$ cat config.mk
export PLATFORM = asap7
export DESIGN_NAME = snn_layer_scheduler
export DESIGN_NICKNAME = d
export VERILOG_FILES = /design/src/rtl/snn_pkg.sv /design/src/rtl/snn_weight_regfile.sv /design/src/rtl/snn_layer_scheduler.sv
export SDC_FILE = /design/constraint.sdc
export NUM_CORES = 1
export LEC_CHECK = 0
export ABC_CLOCK_PERIOD_IN_PS = 2100
export BUFFER_PORTS_ARGS = -buffer_cell BUFx4_ASAP7_75t_R
export CORE_MARGIN = 1
export CORE_UTILIZATION = 47
export CORNER = WC
export CTS_BUF_LIST = BUFx8_ASAP7_75t_R
export DETAILED_ROUTE_END_ITERATION = 8
export MAX_ROUTING_LAYER = M5
export PLACE_DENSITY = 0.66
export RECOVER_POWER = 100
export SLEW_MARGIN = 20
export SYNTH_ARGS = -nofsm -noshare
export SYNTH_HDL_FRONTEND = slang
export SYNTH_HIERARCHICAL = 1
export SYNTH_MINIMUM_KEEP_SIZE = 0
export SYNTH_SLANG_ARGS = --single-unit
$ cat constraint.sdc
# times in ps, capacitances in fF
create_clock -name clk -period 2100 [get_ports clk]
set_input_delay 420 -clock clk [delete_from_list [all_inputs] [get_ports clk]]
set_output_delay 420 -clock clk [all_outputs]
set_load 2 [all_outputs]
$ cat src/rtl/snn_pkg.sv
// snn_pkg: shared types, default sizes and the saturating adder for the spiking layer scheduler.
package snn_pkg;
   typedef enum logic [1:0] {IDLE, ACCUM, ISSUE, DONE} sched_state_e;
   localparam int SNN_LAYER_SIZE    = 4;
   localparam int SNN_WEIGHT_WIDTH  = 8;
   localparam int SNN_CURRENT_WIDTH = 10;
   // a + b clipped to the largest value representable in cw bits
   function automatic logic [31:0] sat_add(input logic [31:0] a, input logic [31:0] b, input int cw);
      logic [32:0] s;
      logic [31:0] lim;
      lim = (32'd1 << cw) - 32'd1;
      s   = {1'b0, a} + {1'b0, b};
      return (s > {1'b0, lim}) ? lim : s[31:0];
   endfunction
endpackage

$ cat src/rtl/snn_weight_regfile.sv
// snn_weight_regfile: square weight matrix, synchronous write, combinational read, async clear.
module snn_weight_regfile
   import snn_pkg::*;
#(
   parameter int LAYER_SIZE   = SNN_LAYER_SIZE,
   parameter int WEIGHT_WIDTH = SNN_WEIGHT_WIDTH,
   localparam int AW = (LAYER_SIZE > 1) ? $clog2(LAYER_SIZE) : 1
) (
   input  logic                    clk,
   input  logic                    rst,
   input  logic                    we_i,
   input  logic [AW-1:0]           wrow_i,
   input  logic [AW-1:0]           wcol_i,
   input  logic [WEIGHT_WIDTH-1:0] wdata_i,
   input  logic [AW-1:0]           rrow_i,
   input  logic [AW-1:0]           rcol_i,
   output logic [WEIGHT_WIDTH-1:0] rdata_o
);
   logic [WEIGHT_WIDTH-1:0] w_q [LAYER_SIZE][LAYER_SIZE];
   always_ff @(posedge clk or posedge rst) begin
      if (rst) begin
         for (int r = 0; r < LAYER_SIZE; r++)
            for (int c = 0; c < LAYER_SIZE; c++)
               w_q[r][c] <= '0;
      end else if (we_i) begin
         w_q[wrow_i][wcol_i] <= wdata_i;
      end
   end
   assign rdata_o = w_q[rrow_i][rcol_i];
endmodule

$ cat src/rtl/snn_layer_scheduler.sv
// snn_layer_scheduler: serial accumulate-and-issue controller for one fully connected spiking layer.
module snn_layer_scheduler
   import snn_pkg::*;
#(
   parameter int LAYER_SIZE    = SNN_LAYER_SIZE,
   parameter int WEIGHT_WIDTH  = SNN_WEIGHT_WIDTH,
   parameter int CURRENT_WIDTH = SNN_CURRENT_WIDTH,
   localparam int AW = (LAYER_SIZE > 1) ? $clog2(LAYER_SIZE) : 1
) (
   input  logic                     clk,
   input  logic                     rst,
   input  logic                     in_valid_i,
   output logic                     in_ready_o,
   input  logic [LAYER_SIZE-1:0]    in_spikes_i,
   input  logic                     cfg_we_i,
   input  logic [AW-1:0]            cfg_row_i,
   input  logic [AW-1:0]            cfg_col_i,
   input  logic [WEIGHT_WIDTH-1:0]  cfg_wdata_i,
   output logic                     cfg_err_o,
   output logic                     cur_valid_o,
   output logic [AW-1:0]            cur_idx_o,
   output logic [CURRENT_WIDTH-1:0] cur_data_o,
   output logic                     cur_sat_o,
   output logic                     step_done_o
);
   if (CURRENT_WIDTH < WEIGHT_WIDTH) begin : g_width_check
      $error("CURRENT_WIDTH must be >= WEIGHT_WIDTH");
   end
   sched_state_e            state_q, state_d;
   logic [AW-1:0]           n_q, n_d, c_q, c_d;
   logic [CURRENT_WIDTH:0]  acc_q, acc_d;
   logic                    sat_q, sat_d;
   logic [LAYER_SIZE-1:0]   spikes_q;
   logic                    cfg_err_q;
   logic [WEIGHT_WIDTH-1:0] w_rd, add_w;
   logic [31:0]             raw_w, sum_w;
   logic                    idle;
   assign idle = (state_q == IDLE);
   snn_weight_regfile #(
      .LAYER_SIZE  (LAYER_SIZE),
      .WEIGHT_WIDTH(WEIGHT_WIDTH)
   ) u_wrf (
      .clk    (clk),
      .rst    (rst),
      .we_i   (cfg_we_i && idle),
      .wrow_i (cfg_row_i),
      .wcol_i (cfg_col_i),
      .wdata_i(cfg_wdata_i),
      .rrow_i (n_q),
      .rcol_i (c_q),
      .rdata_o(w_rd)
   );
   assign add_w = spikes_q[c_q] ? w_rd : '0;
   assign raw_w = 32'(acc_q) + 32'(add_w);
   assign sum_w = sat_add(32'(acc_q), 32'(add_w), CURRENT_WIDTH);
   always_comb begin
      state_d = state_q;
      n_d     = n_q;
      c_d     = c_q;
      acc_d   = acc_q;
      sat_d   = sat_q;
      case (state_q)
         IDLE: begin
            state_d = in_valid_i ? ACCUM : IDLE;
            n_d     = '0;
            c_d     = '0;
         end
         ACCUM: begin
            acc_d   = sum_w[CURRENT_WIDTH:0];
            sat_d   = sat_q | (sum_w != raw_w);
            c_d     = c_q + AW'(1);
            state_d = (c_q == AW'(LAYER_SIZE - 1)) ? ISSUE : ACCUM;
         end
         ISSUE: begin
            acc_d   = '0;
            sat_d   = 1'b0;
            c_d     = '0;
            state_d = (n_q == AW'(LAYER_SIZE - 1)) ? DONE : ACCUM;
            n_d     = (n_q == AW'(LAYER_SIZE - 1)) ? n_q : n_q + AW'(1);
         end
         default: begin
            state_d = IDLE;
            n_d     = '0;
         end
      endcase
   end
   always_ff @(posedge clk or posedge rst) begin
      if (rst) begin
         state_q   <= IDLE;
         n_q       <= '0;
         c_q       <= '0;
         acc_q     <= '0;
         sat_q     <= 1'b0;
         spikes_q  <= '0;
         cfg_err_q <= 1'b0;
      end else begin
         state_q   <= state_d;
         n_q       <= n_d;
         c_q       <= c_d;
         acc_q     <= acc_d;
         sat_q     <= sat_d;
         spikes_q  <= (idle && in_valid_i) ? in_spikes_i : spikes_q;
         cfg_err_q <= cfg_we_i && !idle;
      end
   end
   // acc never exceeds the CURRENT_WIDTH limit, so its top bit is always clear here
   assign in_ready_o  = idle;
   assign cfg_err_o   = cfg_err_q;
   assign cur_valid_o = (state_q == ISSUE);
   assign cur_idx_o   = n_q;
   assign cur_data_o  = acc_q[CURRENT_WIDTH-1:0];
   assign cur_sat_o   = sat_q;
   assign step_done_o = (state_q == DONE);
endmodule

==> impl_metrics.py, run 1 <==
metrics = {
    "run_status": {
        "status": "finished, violations left",
        "violations": "capacitance limit, slew limit",
    },
    "logic_synthesis": {
        "ys_async_sr_fraction": 1.00,
        "ys_seq_area_frac": 0.454,
        "synthTopCellsByCount": "NAND2x1, DFFASRHQNx1, OA21x2, INVx1, OA211x2",
        "ys_seq_elements": 150,
        "postSynthCellCount": 861,
        "synthFlopType": "DFFASRHQNx1",
        "synth_area_leaders": "DFFASRHQNx1, NAND2x1, OA21x2",
        "syn_area_um2": 125,
        "synth_area_per_cell_um2": 0.145,
        "ys_warn_count": 33,
        "ys_types": 39,
        "synth_area_leader_cell": "DFFASRHQNx1",
        "yosysMostFrequentCell": "NAND2x1",
        "synth_top_area_frac": 0.454,
    },
    "final_layout": {
        "multi_input_area_um2": 55.0,
        "area_delta_synth_final_pct": 9.00,
        "antenna_cells": 0,
        "fillerInstances": 1409,
        "final_area_um2": 136,
        "post-route-util": 0.518,
        "nets": 1028,
        "fin_cells": 1139,
        "register_area_um2": 56.9,
        "drive_gt1_frac": 0.349,
    },
    "worst_setup_path": {
        "crit_type": "flip-flop to flip-flop",
        "crit_fanout": 67,
        "arrival_ps": 1576,
        "path_delay_family": "buffers and inverters",
        "critPathBufInv": 3,
        "slowest_delay_ps": 364,
        "crit_chain": "INVx1 -> BUFx2 -> OA211x2 -> OA33x2 -> AND2x2 -> INVx1 -> OR3x1 -> FAx1 -> AND2x2 -> MAJx2 -> OA22x2 -> AO221x1 -> AO32x1 -> AND5x1 -> AO221x1",
        "slowest_stage": "INVx1",
        "endpoint_kind": "flip-flop",
        "crit_path_start_kind": "flip-flop",
        "cp.required_ps": 2162,
    },
    "power": {
        "vdd_drop_max_uv": 1560,
        "power_density_nw_per_um2": 2730,
        "leakagePower_nw": 1270,
        "design_power_total_mw": 0.372,
    },
    "placed_design": {
        "postPlaceCellArea_um2": 131,
        "dp_cells": 1101,
        "portBuffers": 36,
        "dp_slack_ps": 1042,
        "dp_hpwl_mm": 1.64,
        "gp_congestion": 0.585,
    },
    "clock_network": {
        "ctsHoldBuffers": 0,
        "htreeDepth": 4,
        "cts-root-buf": "BUFx8",
        "cts_resized": 0,
        "max-clock-path-buffers": 2,
        "cts_buffers": 17,
        "cts_tree": "done",
        "path_clk_slew_ps": 28,
        "clk_latency_ps": 92,
        "cts_setup_buffers": 0,
        "clock_sinks": 150,
    },
    "die": {
        "start_util": 0.475,
        "io_pins": 37,
        "dieArea_um2": 336,
        "fp.dieH_um": 18.3,
        "core.rowCount": 60,
        "die_w_um": 18.3,
        "core_area_um2": 263,
    },
    "global_routing": {
        "grt_pass1_vias": 7123,
        "overflow": 0,
        "grt_pass1_wl_mm": 3.91,
        "grtUsageTotal": 0.118,
        "grt_max_degree": 68,
    },
    "timing": {
        "worst_clock_skew_ps": 6.83,
        "final_hold_viol_count": 0,
        "slew_headroom": -1.62,
        "whs_ps": 92.2,
        "rsz0062_at_grt": "false",
        "drv_slew": 189,
        "fin_ws_ps": 586,
        "fmax_ghz": 0.660,
        "final.period_utilization": 0.721,
        "finalSetupViolCount": 0,
        "period_needed_ps": 1514,
        "final.setup.tns_ps": 0,
        "tightest_slew_ps": 837,
    },
    "drt": {
        "wirelength_mm": 2.52,
        "vias_per_cell": 7.41,
        "ant_nets": 0,
        "drtPass1Iterations": 4,
        "vias": 8441,
        "wl_per_cell_um": 2.21,
        "drc": 0,
        "drt_iter0_drc": 245,
    },
    "flow_run": {
        "cap_violations": 2,
    },
    "hold_path": {
        "hold_path.class": "flip-flop to flip-flop",
    },
}
[flip-flops by register name (all words and copies together), names as in the netlist]
signal	flops
u_wrf/w_q	128
cur_sat_o	1
spikes_q	4
cur_idx_o	2
c_q	2
acc_q	10
cfg_err_o	1
state_q	2
[where the power goes]
group / internal (mW) / leakage, nW / switching (mW) / total, mW
Sequential: 0.114 / 421 / 0.0254 / 0.140
Combinational: 0.105 / 760 / 0.0712 / 0.177
Clock: 0.0255 / 85.5 / 0.0297 / 0.0553
Total: 0.245 / 1270 / 0.126 / 0.372
[metal layers]
metal | global-route usage | vias to the layer above | wire [um]
M1 | - | 3028 | -
M2 | 0.250 | 4869 | 1100
M3 | 0.164 | 518 | 1150
M4 | 0.0178 | 26 | 241
M5 | 0.0176 | 0 | 30
M6 | - | 0 | 0
M7 | - | - | 0
[final timing paths]
path / from / endpoint / slack, ps / depth (start not counted)
min in group asynchronous: rst / spikes_q[3] / 353 / 2
setup reg to reg: cur_idx_o[1] / acc_q[6] / 586 / 15
setup / recovery: cur_idx_o[1] / acc_q[6] / 586 / 15
hold / removal: cur_idx_o[1] / cur_idx_o[1] / 92 / 1
hold reg to reg: cur_idx_o[1] / cur_idx_o[1] / 92 / 1
max in group asynchronous: rst / u_wrf/w_q[4] / 1045 / 5
[final cells by class]
cell class / instances / area share
well taps: 120 / 0.0256
inverters: 99 / 0.0324
clock buffers: 17 / 0.0218
flip-flops and latches: 150 / 0.417
clock inverters: 15 / 0.0185
multi-input cells: 540 / 0.403
repair buffers: 48 / 0.0333
tie cells: 150 / 0.0481
[cells in the final DEF (no fill, tap or decap), types with 5 or more instances in the layout]
cell,n
NAND2x1,204
DFFASRHQNx1,150
TIEHIx1,150
OA21x2,145
INVx1,96
OA211x2,70
BUFx4,36
AND2x2,20
OA33x2,17
BUFx8,17
AO21x1,15
BUFx2,12
AO221x1,10
XNOR2x2,6
OR2x2,6
OR3x1,6
OR5x1,6
NOR2x1,5
OR4x1,5
[kinds of logic (layout without fill, tap and decap cells)]
kind of cell,Yosys count,after routing,share of synthesized area
compound gates,266,266,0.236
simple gates,262,262,0.189
buf+inv,169,179,0.104
flops,150,150,0.454
xor+xnor,9,9,0.0115
fa+ha+maj,3,3,0.00431
other cells,2,150,0.000699
(Power assumes the default switching activity.)
==> run 2: changes to the inputs <==
- ABC_CLOCK_PERIOD_IN_PS: 2100 -> 1465
- clock period: 2100 -> 1465 ps (I/O delays scaled with it)
==> run 2 against run 1 <==
The flow finishes with violations (slew limit); critical endpoint is now acc_q[7]; critical path type unchanged; clock skew rose by 1.8 ps; first-iteration DRC count rose by 11%; sequential power rose by 43%; global-route usage fell by 0.090 points; largest cell class unchanged.
==> impl_metrics.py, run 2 (synthesis gave the netlist of run 1 again) <==
metrics = {
    "power": {
        "leakagePower_nw": 1270,
        "vdd_drop_max_uv": 2160,
        "design_power_total_mw": 0.528,
        "power_density_nw_per_um2": 3890,
    },
    "hold_path": {
        "hold_path.class": "flip-flop to flip-flop",
    },
    "drt": {
        "vias": 8302,
        "wirelength_mm": 2.48,
        "wl_per_cell_um": 2.18,
        "drc": 0,
        "drtPass1Iterations": 4,
        "vias_per_cell": 7.28,
        "ant_nets": 0,
        "drt_iter0_drc": 271,
    },
    "final_layout": {
        "register_area_um2": 56.9,
        "layout_common_cells": "NAND2x1, DFFASRHQNx1, TIEHIx1",
        "final_area_um2": 136,
        "area_delta_synth_final_pct": 8.46,
        "antenna_cells": 0,
        "nets": 1030,
        "largest_reg_flops": 128,
        "final_common_cell": "NAND2x1",
        "fillerInstances": 1413,
        "drive_gt1_frac": 0.350,
        "reg_top3": "u_wrf/w_q (128), acc_q (10), spikes_q (4)",
        "multi_input_area_um2": 55.0,
        "largest-register": "u_wrf/w_q",
    },
    "clock_network": {
        "cts_tree": "done",
        "path_clk_slew_ps": 25,
        "cts-root-buf": "BUFx8",
        "ctsHoldBuffers": 0,
        "cts_resized": 0,
        "htreeDepth": 4,
        "clock_sinks": 150,
        "cts_setup_buffers": 0,
        "clk_latency_ps": 93,
        "max-clock-path-buffers": 2,
        "cts_buffers": 17,
    },
    "placed_design": {
        "portBuffers": 36,
        "dp_hpwl_mm": 1.62,
        "gp_congestion": 0.585,
        "postPlaceCellArea_um2": 131,
    },
    "timing": {
        "final_hold_viol_count": 0,
        "drv_slew": 109,
        "rsz0062_at_grt": "false",
        "worst_clock_skew_ps": 8.59,
        "fmax_ghz": 0.839,
        "slew_headroom": -0.565,
        "final.period_utilization": 0.814,
        "period_needed_ps": 1192,
        "finalSetupViolCount": 0,
        "tightest_slew_ps": 501,
        "final.setup.tns_ps": 0,
    },
    "worst_setup_path": {
        "startpoint": "cur_idx_o[1]",
        "timing.critical_path.to": "acc_q[7]",
        "reg2reg_slack_ps": 273,
        "worst_r2r_path_depth": 17,
        "endpoint_kind": "flip-flop",
        "crit_fanout": 92,
        "crit_path_start_kind": "flip-flop",
        "crit_type": "flip-flop to flip-flop",
        "arrival_ps": 1253,
        "cp.required_ps": 1525,
        "worstReg2RegStart": "cur_idx_o[1]",
        "reg2reg_to": "acc_q[7]",
    },
    "die": {
        "dieArea_um2": 336,
        "io_pins": 37,
        "fp.dieH_um": 18.3,
        "core.rowCount": 60,
        "core_area_um2": 263,
        "start_util": 0.475,
        "die_w_um": 18.3,
    },
    "run_status": {
        "status": "finished, violations left",
        "violations": "slew limit",
    },
    "global_routing": {
        "overflow": 0,
        "grt_max_degree": 93,
        "grtUsageTotal": 0.117,
        "grt_pass1_vias": 7034,
        "grt_pass1_wl_mm": 3.89,
    },
    "flow_run": {
        "cap_violations": 0,
    },
}
run 2: worst min path at each step:
stage                      start      endpoint  slack [ps]  cells past startpoint
global placement        acc_q[8]      acc_q[8]          95                      1
detailed placement      acc_q[9]      acc_q[8]          96                      1
floorplan           cur_idx_o[1]  cur_idx_o[1]          87                      1
CTS                     acc_q[9]      acc_q[8]          91                      1
global route            acc_q[9]      acc_q[8]          95                      1
finish                  acc_q[9]      acc_q[8]          90                      1
run 2: stage by stage:
stage | hold WS (ps) | setup WS, ps | util | cells
6_report | 90.2 | 273 | 0.516 | 1140
3_5_place_dp | 96.3 | 459 | 0.497 | 1100
5_1_grt | 95.0 | 234 | 0.516 | 1140
4_1_cts | 91.0 | 456 | 0.514 | 1131
2_1_floorplan | 87.4 | 564 | - | 1009
3_3_place_gp | 95.0 | 472 | 0.497 | 1100
run 2: cell type report:
cell class,count,share of cell area
timing repair buffer,50,0.0351
multi-input combinational,540,0.405
tie,150,0.0483
clock buffer,18,0.0232
clock inverter,13,0.0106
sequential,150,0.419
tap,120,0.0258
inverter,99,0.0325
run 2: power by group:
part           internal, mW  switching [mW]  total, mW
Sequential            0.164          0.0361      0.200
Clock                0.0365          0.0388     0.0753
Combinational         0.150           0.102      0.252
run 2: layer usage:
layer	vias to the layer above	global-route usage	routed length, um
M7	-	-	0
M6	0	-	0
M5	0	0.0142	20
M4	19	0.0222	268
M3	517	0.160	1130
M2	4735	0.249	1060
M1	3031	-	-
run 2: critical path, stage by stage, from the launching register on:
cell and delay [ps]:
DFFASRHQNx1 110, INVx1 226, BUFx6f 162, NAND2x1 28, OA211x2 62, OA33x2 61
AND2x2 38, INVx1 14, OR3x1 29, FAx1 48, FAx1 48, INVx1 43
OA21x2 47, OA221x2 47, AO22x1 47, AO32x1 49, XNOR2x2 44, AO221x1 35
==> run 3: changes to the inputs <==
- ABC_CLOCK_PERIOD_IN_PS: 1465 -> 1110
- clock period: 1465 -> 1110 ps (I/O delays scaled with it)
==> run 3 against run 2 <==
The flow still finishes with violations (slew limit); design area rose by 1.2%; largest power group unchanged; critical endpoint unchanged; setup slack got worse by 100 ps; clock power rose by 42%; critical path type unchanged; sequential share of layout area fell by 0.49 points.
==> impl_metrics.py, run 3 (synthesis gave the netlist of run 1 again) <==
metrics = {
    "flow_run": {
        "cap_violations": 0,
    },
    "placed_design": {
        "dp_cells": 1103,
        "postPlaceCellArea_um2": 131,
        "dp_slack_ps": 186,
        "gp_congestion": 0.608,
        "dp_hpwl_mm": 1.66,
        "portBuffers": 36,
    },
    "final_layout": {
        "final_area_um2": 137,
        "fin_cells": 1143,
        "layout_common_cells": "NAND2x1, DFFASRHQNx1, TIEHIx1",
        "area_delta_synth_final_pct": 9.75,
        "nets": 1032,
        "post-route-util": 0.522,
        "largest_reg_flops": 128,
        "reg_top3": "u_wrf/w_q (128), acc_q (10), spikes_q (4)",
        "drive_gt1_frac": 0.353,
        "antenna_cells": 0,
        "final_common_cell": "NAND2x1",
        "largest-register": "u_wrf/w_q",
    },
    "drt": {
        "ant_nets": 0,
        "drc": 0,
        "wl_per_cell_um": 2.21,
        "vias_per_cell": 7.27,
        "vias": 8306,
        "drtPass1Iterations": 4,
        "wirelength_mm": 2.53,
        "drt_iter0_drc": 253,
    },
    "power": {
        "design_power_total_mw": 0.706,
        "leakagePower_nw": 1290,
        "vdd_drop_max_uv": 2740,
        "power_density_nw_per_um2": 5140,
    },
    "run_status": {
        "violations": "slew limit",
        "status": "finished, violations left",
    },
    "timing": {
        "finalSetupViolCount": 0,
        "rsz0062_at_grt": "false",
        "period_needed_ps": 939,
        "final_hold_viol_count": 0,
        "fin_ws_ps": 171,
        "final.setup.tns_ps": 0,
        "tightest_slew_ps": 712,
        "fmax_ghz": 1.07,
        "worst_clock_skew_ps": 7.79,
        "drv_slew": 131,
        "slew_headroom": -1.23,
        "whs_ps": 94.7,
        "final.period_utilization": 0.846,
    },
    "global_routing": {
        "grtUsageTotal": 0.118,
        "grt_pass1_vias": 6924,
        "grt_max_degree": 76,
        "grt_pass1_wl_mm": 3.87,
        "overflow": 0,
    },
    "die": {
        "core_area_um2": 263,
        "fp.dieH_um": 18.3,
        "io_pins": 37,
        "dieArea_um2": 336,
        "start_util": 0.475,
        "die_w_um": 18.3,
        "core.rowCount": 60,
    },
    "clock_network": {
        "ctsHoldBuffers": 0,
        "cts-root-buf": "BUFx8",
        "path_clk_slew_ps": 29,
        "cts_tree": "done",
        "clock_sinks": 150,
        "cts_resized": 0,
        "max-clock-path-buffers": 2,
        "cts_buffers": 17,
        "clk_latency_ps": 94,
        "cts_setup_buffers": 0,
        "htreeDepth": 4,
    },
    "worst_setup_path": {
        "arrival_ps": 1002,
        "slowest_stage": "DFFASRHQNx1",
        "cp.required_ps": 1173,
        "cp_common_cell": "AND2x2",
        "crit_type": "flip-flop to flip-flop",
        "endpoint_kind": "flip-flop",
        "slowest_delay_ps": 124,
        "crit_fanout": 67,
        "crit_path_start_kind": "flip-flop",
        "crit_chain": "INVx4 -> BUFx2 -> NAND2x1 -> OA211x2 -> OA33x2 -> AND2x2 -> AND2x2 -> FAx1 -> INVx1 -> OA21x2 -> OA221x2 -> AO22x1 -> AO32x1 -> XNOR2x2 -> AO221x1",
    },
    "hold_path": {
        "hold_path.class": "flip-flop to flip-flop",
    },
}
-- run 3: cell types whose count changed in the layout (fill, tap and decap cells not counted), moves of 2 or more --
cell / delta
BUFx3: +3
CKINVDCx5p33: +3
INVx5: -3
INVx3: -2
-- run 3: layer usage --
metal,wire [um],GRT usage
M2,1100,0.250
M3,1170,0.163
M4,242,0.0239
M5,15,0.0117
M6,0,-
M7,0,-
-- run 3: area by class of cell --
| type | instances | area, um2 |
|---|---|---|
| multi-input cells | 540 | 55.0 |
| well taps | 120 | 3.50 |
| repair buffers | 52 | 4.96 |
| inverters | 99 | 4.46 |
| fillers | 1374 | 126 |
| clock inverters | 14 | 2.83 |
| clock buffers | 18 | 3.15 |
| flip-flops and latches | 150 | 56.9 |
| tie cells | 150 | 6.56 |
-- run 3: critical path: cells and delay by family, from the launching register on --
kind,cells,cell delay [ps]
AOI/OAI and AO/OA,7,335
xor gates and xnor gates,1,43
adders and majority gates,1,34
buffers and inverters,3,250
DFF,1,124
and+or+nand+nor,3,95
-- run 3: power breakdown --
part | total, mW | internal (mW) | switching, mW | leakage (nW)
Combinational | 0.333 | 0.198 | 0.134 | 780
Sequential | 0.266 | 0.217 | 0.0486 | 421
Clock | 0.107 | 0.0504 | 0.0568 | 87.5
-- run 3: final timing paths --
path | startpoint | to | slack, ps | depth (start not counted)
max | cur_idx_o[1] | acc_q[7] | 171 | 15
min | acc_q[9] | acc_q[8] | 95 | 1
max reg2reg | cur_idx_o[1] | acc_q[7] | 171 | 15
min reg2reg | acc_q[9] | acc_q[8] | 95 | 1
max in group asynchronous | rst | u_wrf/w_q[110] | 306 | 3
min in group asynchronous | rst | cur_idx_o[1] | 158 | 2
